**src/rtl/tele_pkg.sv**
```systemverilog
// Shared definitions for the tele serial link: frame layout, field positions and receiver states.
package tele_pkg;

    localparam int TELE_FRAME_LEN = 16;
    localparam int TELE_ADDR_W    = 7;
    localparam int TELE_DATA_W    = 4;
    localparam logic [3:0] TELE_PREAMBLE = 4'b1010;

    // Positions inside a 16-bit frame word where bit 15 holds b0 (first on the line).
    localparam int TELE_PRE_MSB  = 15;
    localparam int TELE_PRE_LSB  = 12;
    localparam int TELE_ADDR_MSB = 11;
    localparam int TELE_ADDR_LSB = 5;
    localparam int TELE_DATA_MSB = 4;
    localparam int TELE_DATA_LSB = 1;

    typedef enum logic [1:0] {
        S_GAP  = 2'd0,
        S_IDLE = 2'd1,
        S_RUN  = 2'd2
    } tele_rx_state_e;

    function automatic logic tele_parity_ok(input logic [TELE_FRAME_LEN-1:0] frame);
        return ~(^frame);
    endfunction

endpackage

```
**src/rtl/tele_sync.sv**
```systemverilog
// N-stage synchroniser for an asynchronous single-bit input; all stages reset to 0.
module tele_sync #(
    parameter int N = 2
) (
    input  logic clk,
    input  logic rst,
    input  logic d_i,
    output logic q_o
);

    logic [N-1:0] stage_q;

    always_ff @(posedge clk or posedge rst) begin
        if (rst) begin
            stage_q <= '0;
        end else begin
            stage_q[0] <= d_i;
            for (int i = 1; i < N; i++) begin
                stage_q[i] <= stage_q[i-1];
            end
        end
    end

    assign q_o = stage_q[N-1];

endmodule

```
**src/rtl/tele_rx.sv**
```systemverilog
// Telemetry frame receiver: gap-armed start detection, 16-bit capture, preamble/parity check.
// Result pulses appear SYNC_STAGES+1 cycles after the parity bit is on the line.
import tele_pkg::*;

module tele_rx #(
    parameter int SYNC_STAGES = 2,
    parameter int GAP_MIN     = 8
) (
    input  logic                   clk,
    input  logic                   rst,
    input  logic                   i_rx,
    output logic                   o_rx_flag,
    output logic [TELE_ADDR_W-1:0] o_rx_addr,
    output logic [TELE_DATA_W-1:0] o_rx_data,
    output logic                   o_rx_err,
    output logic                   o_err_pre,
    output logic                   o_err_par,
    output logic [15:0]            o_frame_cnt,
    output logic [7:0]             o_err_cnt,
    output logic                   o_busy
);

    localparam logic [8:0] GAP_LIM = 9'(GAP_MIN);

    logic s_rx;

    tele_sync #(.N(SYNC_STAGES)) u_sync (
        .clk (clk),
        .rst (rst),
        .d_i (i_rx),
        .q_o (s_rx)
    );

    tele_rx_state_e               state_q;
    logic [7:0]                   gap_q;
    logic [3:0]                   bit_q;
    logic [TELE_FRAME_LEN-2:0]    shreg_q;
    logic                         rx_flag_q, rx_err_q, err_pre_q, err_par_q;
    logic [TELE_ADDR_W-1:0]       rx_addr_q;
    logic [TELE_DATA_W-1:0]       rx_data_q;
    logic [15:0]                  frame_cnt_q;
    logic [7:0]                   err_cnt_q;

    // Full frame as seen on the edge that captures b15: the 15 stored bits plus the live sample.
    logic [TELE_FRAME_LEN-1:0] frame;
    logic [8:0]                gap_nxt;
    logic                      pre_ok, par_ok;

    assign frame   = {shreg_q, s_rx};
    assign gap_nxt = {1'b0, gap_q} + 9'd1;
    assign pre_ok  = (frame[TELE_PRE_MSB:TELE_PRE_LSB] == TELE_PREAMBLE);
    assign par_ok  = tele_parity_ok(frame);

    always_ff @(posedge clk or posedge rst) begin
        if (rst) begin
            state_q   <= S_GAP;
            gap_q     <= '0;
            bit_q     <= '0;
            shreg_q   <= '0;
            rx_flag_q <= 1'b0;
            rx_err_q  <= 1'b0;
            err_pre_q <= 1'b0;
            err_par_q <= 1'b0;
            rx_addr_q <= '0;
            rx_data_q <= '0;
        end else begin
            rx_flag_q <= 1'b0;
            rx_err_q  <= 1'b0;
            err_pre_q <= 1'b0;
            err_par_q <= 1'b0;
            rx_addr_q <= '0;
            rx_data_q <= '0;
            case (state_q)
                S_GAP: begin
                    if (s_rx) begin
                        gap_q <= '0;
                    end else if (gap_nxt >= GAP_LIM) begin
                        gap_q   <= '0;
                        state_q <= S_IDLE;
                    end else begin
                        gap_q <= gap_nxt[7:0];
                    end
                end
                S_IDLE: begin
                    if (s_rx) begin
                        shreg_q <= {{(TELE_FRAME_LEN-2){1'b0}}, s_rx};
                        bit_q   <= 4'd1;
                        state_q <= S_RUN;
                    end
                end
                S_RUN: begin
                    shreg_q <= frame[TELE_FRAME_LEN-2:0];
                    bit_q   <= bit_q + 4'd1;
                    if (bit_q == 4'd15) begin
                        state_q <= S_GAP;
                        gap_q   <= '0;
                        bit_q   <= '0;
                        if (pre_ok && par_ok) begin
                            rx_flag_q <= 1'b1;
                            rx_addr_q <= frame[TELE_ADDR_MSB:TELE_ADDR_LSB];
                            rx_data_q <= frame[TELE_DATA_MSB:TELE_DATA_LSB];
                        end else begin
                            rx_err_q  <= 1'b1;
                            err_pre_q <= ~pre_ok;
                            err_par_q <= ~par_ok;
                        end
                    end
                end
                default: state_q <= S_GAP;
            endcase
        end
    end

    always_ff @(posedge clk or posedge rst) begin
        if (rst) begin
            frame_cnt_q <= '0;
            err_cnt_q   <= '0;
        end else begin
            if (rx_flag_q) begin
                frame_cnt_q <= frame_cnt_q + 16'd1;
            end
            if (rx_err_q && (err_cnt_q != 8'hFF)) begin
                err_cnt_q <= err_cnt_q + 8'd1;
            end
        end
    end

    assign o_rx_flag   = rx_flag_q;
    assign o_rx_addr   = rx_addr_q;
    assign o_rx_data   = rx_data_q;
    assign o_rx_err    = rx_err_q;
    assign o_err_pre   = err_pre_q;
    assign o_err_par   = err_par_q;
    assign o_frame_cnt = frame_cnt_q;
    assign o_err_cnt   = err_cnt_q;
    assign o_busy      = (state_q == S_RUN);

endmodule

```
**config.mk**
```make
export PLATFORM = ihp-sg13g2
export DESIGN_NAME = tele_rx
export DESIGN_NICKNAME = d
export VERILOG_FILES = /design/src/rtl/tele_pkg.sv /design/src/rtl/tele_sync.sv /design/src/rtl/tele_rx.sv
export SDC_FILE = /design/constraint.sdc
export NUM_CORES = 1
export LEC_CHECK = 0
export ABC_AREA = 1
export ABC_CLOCK_PERIOD_IN_PS = 4200
export BUFFER_PORTS_ARGS = -buffer_cell sg13g2_buf_2
export CAP_MARGIN = 20
export CORE_MARGIN = 24
export CORE_UTILIZATION = 44
export CTS_CLUSTER_SIZE = 7
export DETAILED_ROUTE_END_ITERATION = 8
export PLACE_DENSITY = 0.71
export SLEW_MARGIN = 40
export SYNTH_ARGS = -nofsm -noshare
export SYNTH_HDL_FRONTEND = slang
export SYNTH_SLANG_ARGS = --single-unit
```
**constraint.sdc**
```tcl
create_clock -name clk -period 4.2 [get_ports clk]
set_input_delay 0.84 -clock clk [delete_from_list [all_inputs] [get_ports clk]]
set_output_delay 0.84 -clock clk [all_outputs]
set_load 0.02 [all_outputs]
```
Word level (Yosys, flattened, before mapping)
Cells that the tools add are included.
{ "classes": {"n_eq_ne": 9, "add_sub_neg": 4, "muxes": 32, "bitwise_logic": 2, "n_reduce_logical": 9, "magnitude_cmp": 1} }
{ "op_table": {"columns": ["op", "n"], "rows": [
  ["$pmux 15 s2", 1],
  ["$mux 8", 3],
  ["$mux 7", 3],
  ["$mux 4", 5],
  ["$add 16x1->16 const B", 1],
  ["$pmux 8 s2", 1],
  ["$reduce_xor 16->1", 1],
  ["$mux 15", 1],
  ["$mux 1", 12],
  ["$add 8x1->9 const B", 1],
  ["$ge 9x4->1 const B", 1],
  ["$add 8x1->8 const B", 1],
  ["$eq 4x4->1 const B", 2],
  ["$mux 2", 4],
  ["$ne 8x8->1 const B", 1],
  ["$pmux 4 s2", 1],
  ["$pmux 2 s3", 1],
  ["$add 4x1->4 const B", 1],
  ["$ne 2x1->1 const B", 2],
  ["$ne 2x2->1 const B", 2],
  ["$reduce_and 2->1", 2],
  ["$reduce_and 4->1", 1],
  ["$reduce_bool 2->1", 2],
  ["$eq 2x1->1 const B", 1],
  ["4 further kinds", 6]
]} }
{ "word_totals": {"output_inout_bits": 40, "register_bits": 70, "word_cells": 70} }

Longest topological paths before layout
Gate-level depths: netlist of the first run.
{ "logic_depth": {"ltp_word": 6, "depth_mapped": 9, "depth_no_buf": 9} }

Cells and area by module
A second synthesis of the first run with hierarchy kept.
{ "unflattened": {"cells_unflattened": 284, "area_unflattened_um2": 5134.7} }
{ "modules_own_cells": {"columns": ["mod", "area_each_um2", "cells_each", "n_inst", "seq_area_each_um2"], "rows": [
  ["tele_rx", 5029.4, 281, 1, 3086.3],
  ["tele_sync", 105.2, 3, 1, 98.0]
]} }

Worst setup path before layout of the first run
OpenSTA, ideal clock, no wires.
{ "synth_path": {"kind": "reg2out", "start": "register state_q[0]", "end": "output o_busy", "t_required_ns": 3.360, "n_path_buf": 1, "setup_slack_ns": 2.833, "stages_incl_launch_ff": 3, "arrival_time_ns": 0.527, "path_cell_list": "dfrbpq_1 nor2_2 buf_1"} }
{ "synth_between": {"elab_chain_cells": 1} }
{ "synth_lines": {"columns": ["element", "line", "source"], "rows": [
  ["start: declaration", "tele_rx.sv:34", "tele_rx_state_e state_q;"],
  ["start signal: assignment", "tele_rx.sv:56", "state_q <= S_GAP;"],
  ["start signal: assignment", "tele_rx.sv:79", "state_q <= S_IDLE;"],
  ["start signal: assignment", "tele_rx.sv:88", "state_q <= S_RUN;"],
  ["$eq 2x2->1", "tele_rx.sv:136", "assign o_busy = (state_q == S_RUN);"],
  ["end: declaration", "tele_rx.sv:20", "output logic o_busy"]
]} }
Every way passes these cells.

Worst setup path after layout of the first run
Ends and elaborated chain as after synthesis.

==> results_dict.tcl, run 1 <==
set metrics [dict create \
    dr.first_iter.drc_count 77 \
    status "complete, but fails checks" \
    gp_congestion 0.4956 \
    violations "fanout limit" \
    ctsResizeCount 0 \
    netlist_area_mm2 0.005249 \
    period_minus_slack_ns 1.789 \
    critPathSlowestCell "dfrbpq_1" \
    detailed_place_hpwl_um 6024 \
    die_y_um 157.2 \
    avgSynthCellArea_um2 18.16 \
    synth_top_area_share_pct 60.66 \
    critPathKind "flip-flop to primary output" \
    taps 0 \
    cts_tree "built" \
    crit_path_end_kind "primary output" \
    cts_setup_buffers 0 \
    fin_setup_tns_ns 0 \
    numCtsBuffers 17 \
    core_area_mm2 0.01153 \
    startpoint "state_q[0]" \
    fill_cells 662 \
    syn-num-nets 292 \
    antenna_left 0 \
    grt_pass1_vias 2100 \
    postSynthCellCount 289 \
    leakage_nw 364.3 \
    rows 28 \
    num_vias 2014 \
    cap_violations 0 \
    slew_viol_final 0 \
    worst_slew_pin_slew_ns 0.3641 \
    port_buffers 42 \
    clk_pin_slew_ns 0.03 \
    antenna_found_initial 0 \
    yosysSeqAreaShare_pct 60.66 \
    topRoutingLayerUsed "Metal4" \
    ys.flop_type "dfrbpq_1" \
    hold_viol 0 \
    drive_above_1_share_pct 20.21 \
    cts_hold_buffers 0 \
    wl_um 8045 \
    drc_errors 0 \
    synth_cell_type_count 26 \
    cts_root_buf "buf_4" \
    r2r_setup_slack_ns 2.73 \
    wl_metal3_um 3752 \
    crit_path_max_fanout 8 \
    cp.arrival_ns 0.95 \
    ctsLongestPathBuffers 2 \
    instances_no_fill 376 \
    required_ns 3.36 \
    nets 366 \
    die-area_mm2 0.02472 \
    synth_seq_cells 65 \
    slowest_delay_ns 0.20 \
    fin_worst_skew_ns 0.003768 \
    grt_first_pass_wirelength_um 12790 \
    wl_metal2_um 4148 \
    drv_fanout 1 \
    crit_path_end "o_busy" \
    synth_area_leader_cell "dfrbpq_1" \
    routedWlPerCell_um 21.40 \
    period_share_pct 42.60 \
    crit_chain "nor2_2, buf_1, buf_2" \
    hold_path.class "flip-flop to flip-flop" \
    dp.cells 344 \
    cts_htree_levels 4 \
    clk_latency_ns 0.33 \
    drt_pass1_iterations 4 \
    rr_startpoint "shreg_q[11]" \
    wl_metal4_um 144 \
    rsz0062_at_grt "no" \
    insertedDiodeCount 0 \
    synthToLayoutAreaGrowth_pct 17.63 \
    timing.slew.headroom_pct 85.48 \
    final_cell_mix "dfrbpq_1, inv_1, nand2_1" \
    start_kind "flip-flop" \
    vdd_ir_drop_max_mv 4.305 \
    worstRegToRegCells 7 \
    vias_per_cell 5.356 \
    rr_endpoint "o_rx_addr[6]" \
    dieWidth_um 157.2 \
    finalSetupViolCount 0 \
    grt_max_degree 17 \
    pwr_density_cell_mw_per_mm2 269.8 \
    grt_overflow 0 \
    gr-usage-all-layers_pct 4.733 \
    start_util_pct 45.52 \
    synthTopCellsByArea "dfrbpq_1, nand2_1, xnor2_1" \
    io_pins 43 \
    clock_sinks 65 \
    synth_warnings 1 \
    final_common_cell "dfrbpq_1" \
    fmax_ghz 0.5589 \
]
## state kept, by name (all words and copies together) (netlist names)
signal / flops
o_rx_addr: 7
o_frame_cnt: 16
o_rx_data: 4
o_err_pre: 1
bit_q: 4
o_rx_err: 1
shreg_q: 15
state_q: 2
o_err_cnt: 8
o_rx_flag: 1
gap_q: 3
o_err_par: 1
u_sync.stage_q: 2
## synth_stat cells, types with 3 or more instances
cell type  count
dfrbpq_1      65
nand2_1       51
inv_1         40
o21ai_1       23
xnor2_1       23
nor2_1        14
xor2_1        14
a21oi_1       11
nand3_1       10
nor2b_2       10
nor2b_1        7
nor3_1         3
nor3_2         3
## worst max-delay path, delay by kind of cell, from the launching register on
family / cells / cell delay [ns]
buffers and inverters: 2 / 0.33
flip-flops: 1 / 0.20
AND/OR/NAND/NOR: 1 / 0.10
## routing by layer
metal   vias to the layer above  track usage [%]
Metal1                     1113                -
Metal2                      880            11.37
Metal3                       21            7.940
Metal4                        0                0
Metal5                        -                0
## worst min path at each step
stage | start | to | cells after the start
floorplan | u_sync.stage_q[0] | u_sync.stage_q[1] | 0
global placement | u_sync.stage_q[0] | u_sync.stage_q[1] | 0
detailed placement | u_sync.stage_q[0] | u_sync.stage_q[1] | 0
CTS | u_sync.stage_q[0] | u_sync.stage_q[1] | 0
global route | u_sync.stage_q[0] | u_sync.stage_q[1] | 0
finish | u_sync.stage_q[0] | u_sync.stage_q[1] | 0
## kinds of logic (layout without fill, tap and decap cells)
| kind of cell | after synthesis | after routing | share of synthesized area [%] |
|---|---|---|---|
| xor+xnor | 37 | 37 | 10.23 |
| compound gates | 37 | 37 | 6.567 |
| buf+inv | 46 | 133 | 5.496 |
| simple gates | 104 | 104 | 17.04 |
| flops | 65 | 65 | 60.66 |
## report_power, final
group | total, mW | internal, mW | switching [mW]
combinational | 0.237 | 0.0991 | 0.138
sequential | 0.951 | 0.919 | 0.0315
clock | 0.478 | 0.297 | 0.181
## through the flow
stage / utilization (%) / area, um2 / power (mW) / setup slack (ns) / hold WS (ns)
2_1_floorplan: - / 5249 / 1.140 / 2.015 / 0.1836
3_3_place_gp: 49.43 / 5701 / 1.189 / 2.465 / 0.1844
3_5_place_dp: 49.43 / 5701 / 1.197 / 2.446 / 0.1925
4_1_cts: 53.54 / 6174 / 1.679 / 2.388 / 0.2068
5_1_grt: 53.54 / 6174 / 1.739 / 2.320 / 0.2146
6_report: 53.54 / 6174 / 1.666 / 2.411 / 0.1991
## area by class of cell
class,instances,area [um2],area share (%)
Timing Repair Buffer,59,504.4,8.169
Clock inverter,15,81.65,1.322
Inverter,42,235.9,3.820
Multi-Input combinational cell,178,1776,28.77
Sequential cell,65,3184,51.57
Clock buffer,17,391.9,6.347
Note: power is estimated with default switching activity, not from simulation.
==> inputs of run 2 (changes only) <==
--- a/config.mk
+++ b/config.mk
@@ -6,7 +6,7 @@
 export NUM_CORES = 1
 export LEC_CHECK = 0
 export ABC_AREA = 1
-export ABC_CLOCK_PERIOD_IN_PS = 4200
+export ABC_CLOCK_PERIOD_IN_PS = 1800
 export BUFFER_PORTS_ARGS = -buffer_cell sg13g2_buf_2
 export CAP_MARGIN = 20
 export CORE_MARGIN = 24
==> constraint.sdc (replaced) <==
create_clock -name clk -period 1.8 [get_ports clk]
set_input_delay 0.36 -clock clk [delete_from_list [all_inputs] [get_ports clk]]
set_output_delay 0.36 -clock clk [all_outputs]
set_load 0.02 [all_outputs]
==> run 2 against run 1 <==
  * The flow still finishes with violations (fanout limit)
  * First-iteration DRC count grew 16%
  * Non-clock buffer count grew 2
  * Final cell count grew 0.53%
  * Clock power grew 130%
  * Largest power group unchanged
  * Worst hold slack lost 0.083 ns
  * Via count grew 3.4%
  * Utilization grew 0.17 points
  * Final area grew 0.32%
==> results_dict.tcl, run 2 (same netlist as run 1, synthesis figures left out) <==
set metrics [dict create \
    nets 368 \
    vdd_ir_drop_max_mv 7.242 \
    largest_reg_flops 16 \
    fin_worst_skew_ns 0.004242 \
    drc_errors 0 \
    required_ns 2.00 \
    wl_metal3_um 3573 \
    dr.first_iter.drc_count 89 \
    antenna_left 0 \
    drv_fanout 1 \
    slew_viol_final 0 \
    cts_tree "built" \
    report.power.total_mw 3.883 \
    crit_path_end_kind "flip-flop" \
    core_area_mm2 0.01153 \
    grt_pass1_vias 2156 \
    ctsLongestPathBuffers 2 \
    io_pins 43 \
    cts_htree_levels 4 \
    finalSetupViolCount 0 \
    clk_latency_ns 0.33 \
    pwr_density_cell_mw_per_mm2 626.8 \
    grt_max_degree 17 \
    cp.arrival_ns 1.54 \
    period_minus_slack_ns 1.338 \
    grt_first_pass_wirelength_um 13090 \
    wl_um 7910 \
    fin_setup_tns_ns 0 \
    routedWlPerCell_um 20.93 \
    gr-usage-all-layers_pct 4.737 \
    critPathSlowestCell "dfrbpq_1" \
    taps 0 \
    drt_pass1_iterations 4 \
    ctsResizeCount 0 \
    start_util_pct 45.52 \
    vias_per_cell 5.508 \
    clock_sinks 65 \
    crit_family "simple AND/OR/NAND/NOR gates" \
    insertedDiodeCount 0 \
    crit_chain "nand3_1, nor2_1, nand2_2, nor3_2, a21oi_1, buf_1, o21ai_1" \
    worst_slew_pin_slew_ns 0.2386 \
    synthToLayoutAreaGrowth_pct 18.01 \
    critPathKind "flip-flop to flip-flop" \
    numCtsBuffers 17 \
    num_vias 2082 \
    violations "fanout limit" \
    cap_violations 0 \
    port_buffers 42 \
    timing.slew.headroom_pct 90.48 \
    slowest_delay_ns 0.24 \
    drive_above_1_share_pct 20.90 \
    rows 28 \
    fmax_ghz 0.7471 \
    dieWidth_um 157.2 \
    cts_hold_buffers 0 \
    rsz0062_at_grt "no" \
    instances_no_fill 378 \
    detailed_place_hpwl_um 6147 \
    die-area_mm2 0.02472 \
    dp.cells 346 \
    status "complete, but fails checks" \
    crit_path_max_fanout 6 \
    grt_overflow 0 \
    hold_viol 0 \
    die_y_um 157.2 \
    wl_metal2_um 4185 \
    hold_path.class "primary input to flip-flop" \
    final_cell_mix "dfrbpq_1, inv_1, nand2_1" \
    period_share_pct 74.36 \
    wl_metal4_um 150 \
    gp_congestion 0.4961 \
    leakage_nw 365.5 \
    cts_root_buf "buf_4" \
    cts_setup_buffers 0 \
    antenna_found_initial 0 \
    path_buf_inv 1 \
    clk_pin_slew_ns 0.03 \
    start_kind "flip-flop" \
    final_common_cell "dfrbpq_1" \
]
-- run 2: cell count changes in the layout (fill, tap and decap cells not counted) --
cell | previous run | this run
buf_1 | 17 | 16
buf_2 | 42 | 45
-- run 2: metal layers --
metal   track usage, %  up-vias  part of all wire (%)
Metal1               -     1126                     -
Metal2           11.74      922                    53
Metal3           7.667       34                    45
Metal4               0        0                   1.9
Metal5               0        -                     0
-- run 2: metrics by stage --
| step | util (%) | hold WS, ns | setup WS (ns) | cell area, um2 |
|---|---|---|---|---|
| after detailed placement | 49.61 | 0.1842 | 0.4496 | 5721 |
| after global placement | 49.61 | 0.1840 | 0.5216 | 5721 |
| final | 53.71 | 0.1160 | 0.4615 | 6194 |
| after CTS | 53.71 | 0.1036 | 0.4338 | 6194 |
| after floorplan | - | 0.1836 | 0.09454 | 5249 |
| after global routing | 53.71 | 0.08822 | 0.2605 | 6194 |
-- run 2: path summary, 6_finish.rpt --
check	from	end	slack, ns	cells after the start
worst min register to register	u_sync.stage_q[0]	u_sync.stage_q[1]	0.19	0
max in group asynchronous	rst	shreg_q[10]	0.98	4
worst min-delay path	i_rx	u_sync.stage_q[0]	0.12	1
worst max-delay path	o_err_cnt[0]	o_err_cnt[3]	0.46	7
min in group asynchronous	rst	u_sync.stage_q[1]	0.36	2
worst max register to register	o_err_cnt[0]	o_err_cnt[3]	0.46	7
-- run 2: worst register-to-register path, delay by kind of cell, from the launching register on --
family                 cells  stage delay, ns
AND/OR/NAND/NOR            4            0.51
AO/OA/AOI/OAI              2            0.29
flip-flops                 1            0.24
buffers and inverters      1            0.16
-- run 2: cell type report --
class                   instances  area [um2]
clock inverters                15       81.65
flip-flops and latches         65        3184
fillers                       648        5338
multi-input cells             178        1776
clock buffers                  17       391.9
repair buffers                 61       524.4
inverters                      42       235.9
-- run 2: power breakdown --
group          total (mW)  internal, mW  switching [mW]
Sequential           2.21          2.14          0.0665
Combinational       0.564         0.233           0.331
Clock                1.11         0.694           0.414
Total                3.88          3.07           0.812
==> inputs of run 3 (changes only) <==
--- a/config.mk
+++ b/config.mk
@@ -6,7 +6,7 @@
 export NUM_CORES = 1
 export LEC_CHECK = 0
 export ABC_AREA = 1
-export ABC_CLOCK_PERIOD_IN_PS = 1800
+export ABC_CLOCK_PERIOD_IN_PS = 1350
 export BUFFER_PORTS_ARGS = -buffer_cell sg13g2_buf_2
 export CAP_MARGIN = 20
 export CORE_MARGIN = 24
==> constraint.sdc (replaced) <==
create_clock -name clk -period 1.35 [get_ports clk]
set_input_delay 0.27 -clock clk [delete_from_list [all_inputs] [get_ports clk]]
set_output_delay 0.27 -clock clk [all_outputs]
set_load 0.02 [all_outputs]
==> run 3 against run 2 <==
  * The run still ends with fanout limit unresolved
  * Via count is 2.0% lower
  * Worst hold slack better by 0.082 ns
  * Combinational power up 35%
==> results_dict.tcl, run 3 (same netlist as run 1, synthesis figures left out) <==
set metrics [dict create \
    largest_reg_flops 16 \
    crit_family "simple AND/OR/NAND/NOR gates" \
    final_cell_mix "dfrbpq_1, inv_1, nand2_1" \
    dr.first_iter.drc_count 89 \
    die_y_um 157.2 \
    dp.cells 351 \
    cts_setup_buffers 0 \
    synthToLayoutAreaGrowth_pct 19.43 \
    die-area_mm2 0.02472 \
    port_buffers 42 \
    dieWidth_um 157.2 \
    io_pins 43 \
    drive_above_1_share_pct 21.35 \
    crit_path_max_fanout 8 \
    drt_pass1_iterations 4 \
    rr_startpoint "o_err_cnt[0]" \
    wl_metal2_um 4404 \
    topRoutingLayerUsed "Metal4" \
    pwr_density_cell_mw_per_mm2 829.6 \
    cts_root_buf "buf_4" \
    finalSetupViolCount 0 \
    slowest_delay_ns 0.24 \
    fin_worst_skew_ns 0.007525 \
    cp.arrival_ns 1.43 \
    grt_overflow 0 \
    cts_tree "built" \
    path_buf_inv 1 \
    insertedDiodeCount 0 \
    instances_no_fill 384 \
    timing.slew.headroom_pct 91.36 \
    numCtsBuffers 17 \
    clk_latency_ns 0.33 \
    ctsLongestPathBuffers 2 \
    antenna_left 0 \
    rsz0062_at_grt "no" \
    antenna_found_initial 0 \
    nets 374 \
    wl_metal3_um 3493 \
    gr-usage-all-layers_pct 4.701 \
    period_share_pct 90.92 \
    violations "fanout limit" \
    cap_violations 0 \
    grt_max_degree 17 \
    startpoint "o_err_cnt[0]" \
    crit_chain "nand3_1, nor2_2, nand2_2, nor3_2, a21oi_1, buf_2, xor2_1" \
    rows 28 \
    clk_pin_slew_ns 0.03 \
    start_kind "flip-flop" \
    worstHoldStart "u_sync.stage_q[0]" \
    detailed_place_hpwl_um 6109 \
    grt_pass1_vias 2094 \
    drv_fanout 1 \
    routedWlPerCell_um 20.87 \
    hold_path.class "flip-flop to flip-flop" \
    slew_viol_final 0 \
    required_ns 1.56 \
    grt_first_pass_wirelength_um 12850 \
    num_vias 2041 \
    core_area_mm2 0.01153 \
    taps 0 \
    clock_sinks 65 \
    period_minus_slack_ns 1.227 \
    fin_setup_tns_ns 0 \
    cts_htree_levels 4 \
    crit_path_end_kind "flip-flop" \
    leakage_nw 361.2 \
    fmax_ghz 0.8147 \
    hold_viol 0 \
    final_common_cell "dfrbpq_1" \
    gp_congestion 0.4926 \
    wl_metal4_um 116 \
    report.power.total_mw 5.200 \
    wl_um 8014 \
    status "complete, but fails checks" \
    vias_per_cell 5.315 \
    vdd_ir_drop_max_mv 11.55 \
    critPathSlowestCell "dfrbpq_1" \
    worst_slew_pin_slew_ns 0.2166 \
    critPathKind "flip-flop to flip-flop" \
    start_util_pct 45.52 \
    drc_errors 0 \
]
==> run 3: final timing paths <==
| check | end | cells after the start | slack [ns] |
|---|---|---|---|
| worst min register to register | u_sync.stage_q[1] | 0 | 0.20 |
| min in group asynchronous | shreg_q[1] | 2 | 0.21 |
| worst max register to register | o_err_cnt[0] | 7 | 0.12 |
| worst max-delay path | o_err_cnt[0] | 7 | 0.12 |
| max in group asynchronous | o_frame_cnt[11] | 5 | 0.66 |
| worst min-delay path | u_sync.stage_q[1] | 0 | 0.20 |
==> run 3: area by class of cell <==
cell class | count | area (um2)
fillers | 640 | 5264
repair buffers | 67 | 593.3
inverters | 42 | 237.7
flip-flops and latches | 65 | 3184
clock inverters | 15 | 81.65
multi-input cells | 178 | 1780
clock buffers | 17 | 391.9
==> run 3: repair_timing <==
| item | 4_1_cts | 5_1_grt |
|---|---|---|
| setup endpoints to repair | 0 | 5 |
| endpoints found under the hold margin | 0 | 1 |
| hold buffers | 0 | 1 |
| resized for setup | 0 | 2 |
==> run 3: per-layer routing <==
layer / vias up / GRT usage [%]
Metal2: 873 / 12.02
Metal3: 24 / 7.322
Metal1: 1144 / -
Metal4: 0 / 0
Metal5: - / 0
==> run 3: power breakdown <==
group          internal (mW)  switching [mW]  total [mW]
sequential              2.86          0.0914        2.95
combinational          0.317           0.446       0.763
clock                  0.925           0.562        1.49
==> run 3: per-stage QoR <==
stage          setup WS, ns  utilization [%]  area, um2  hold slack [ns]
2_1_floorplan        0.2368                -       5251           0.1836
3_3_place_gp         0.1434            50.00       5766           0.1848
3_5_place_dp        0.05491            50.06       5773           0.1903
4_1_cts             0.04352            54.17       6247          0.01189
5_1_grt             0.02337            54.36       6269           0.1922
6_report             0.1225            54.36       6269           0.1982
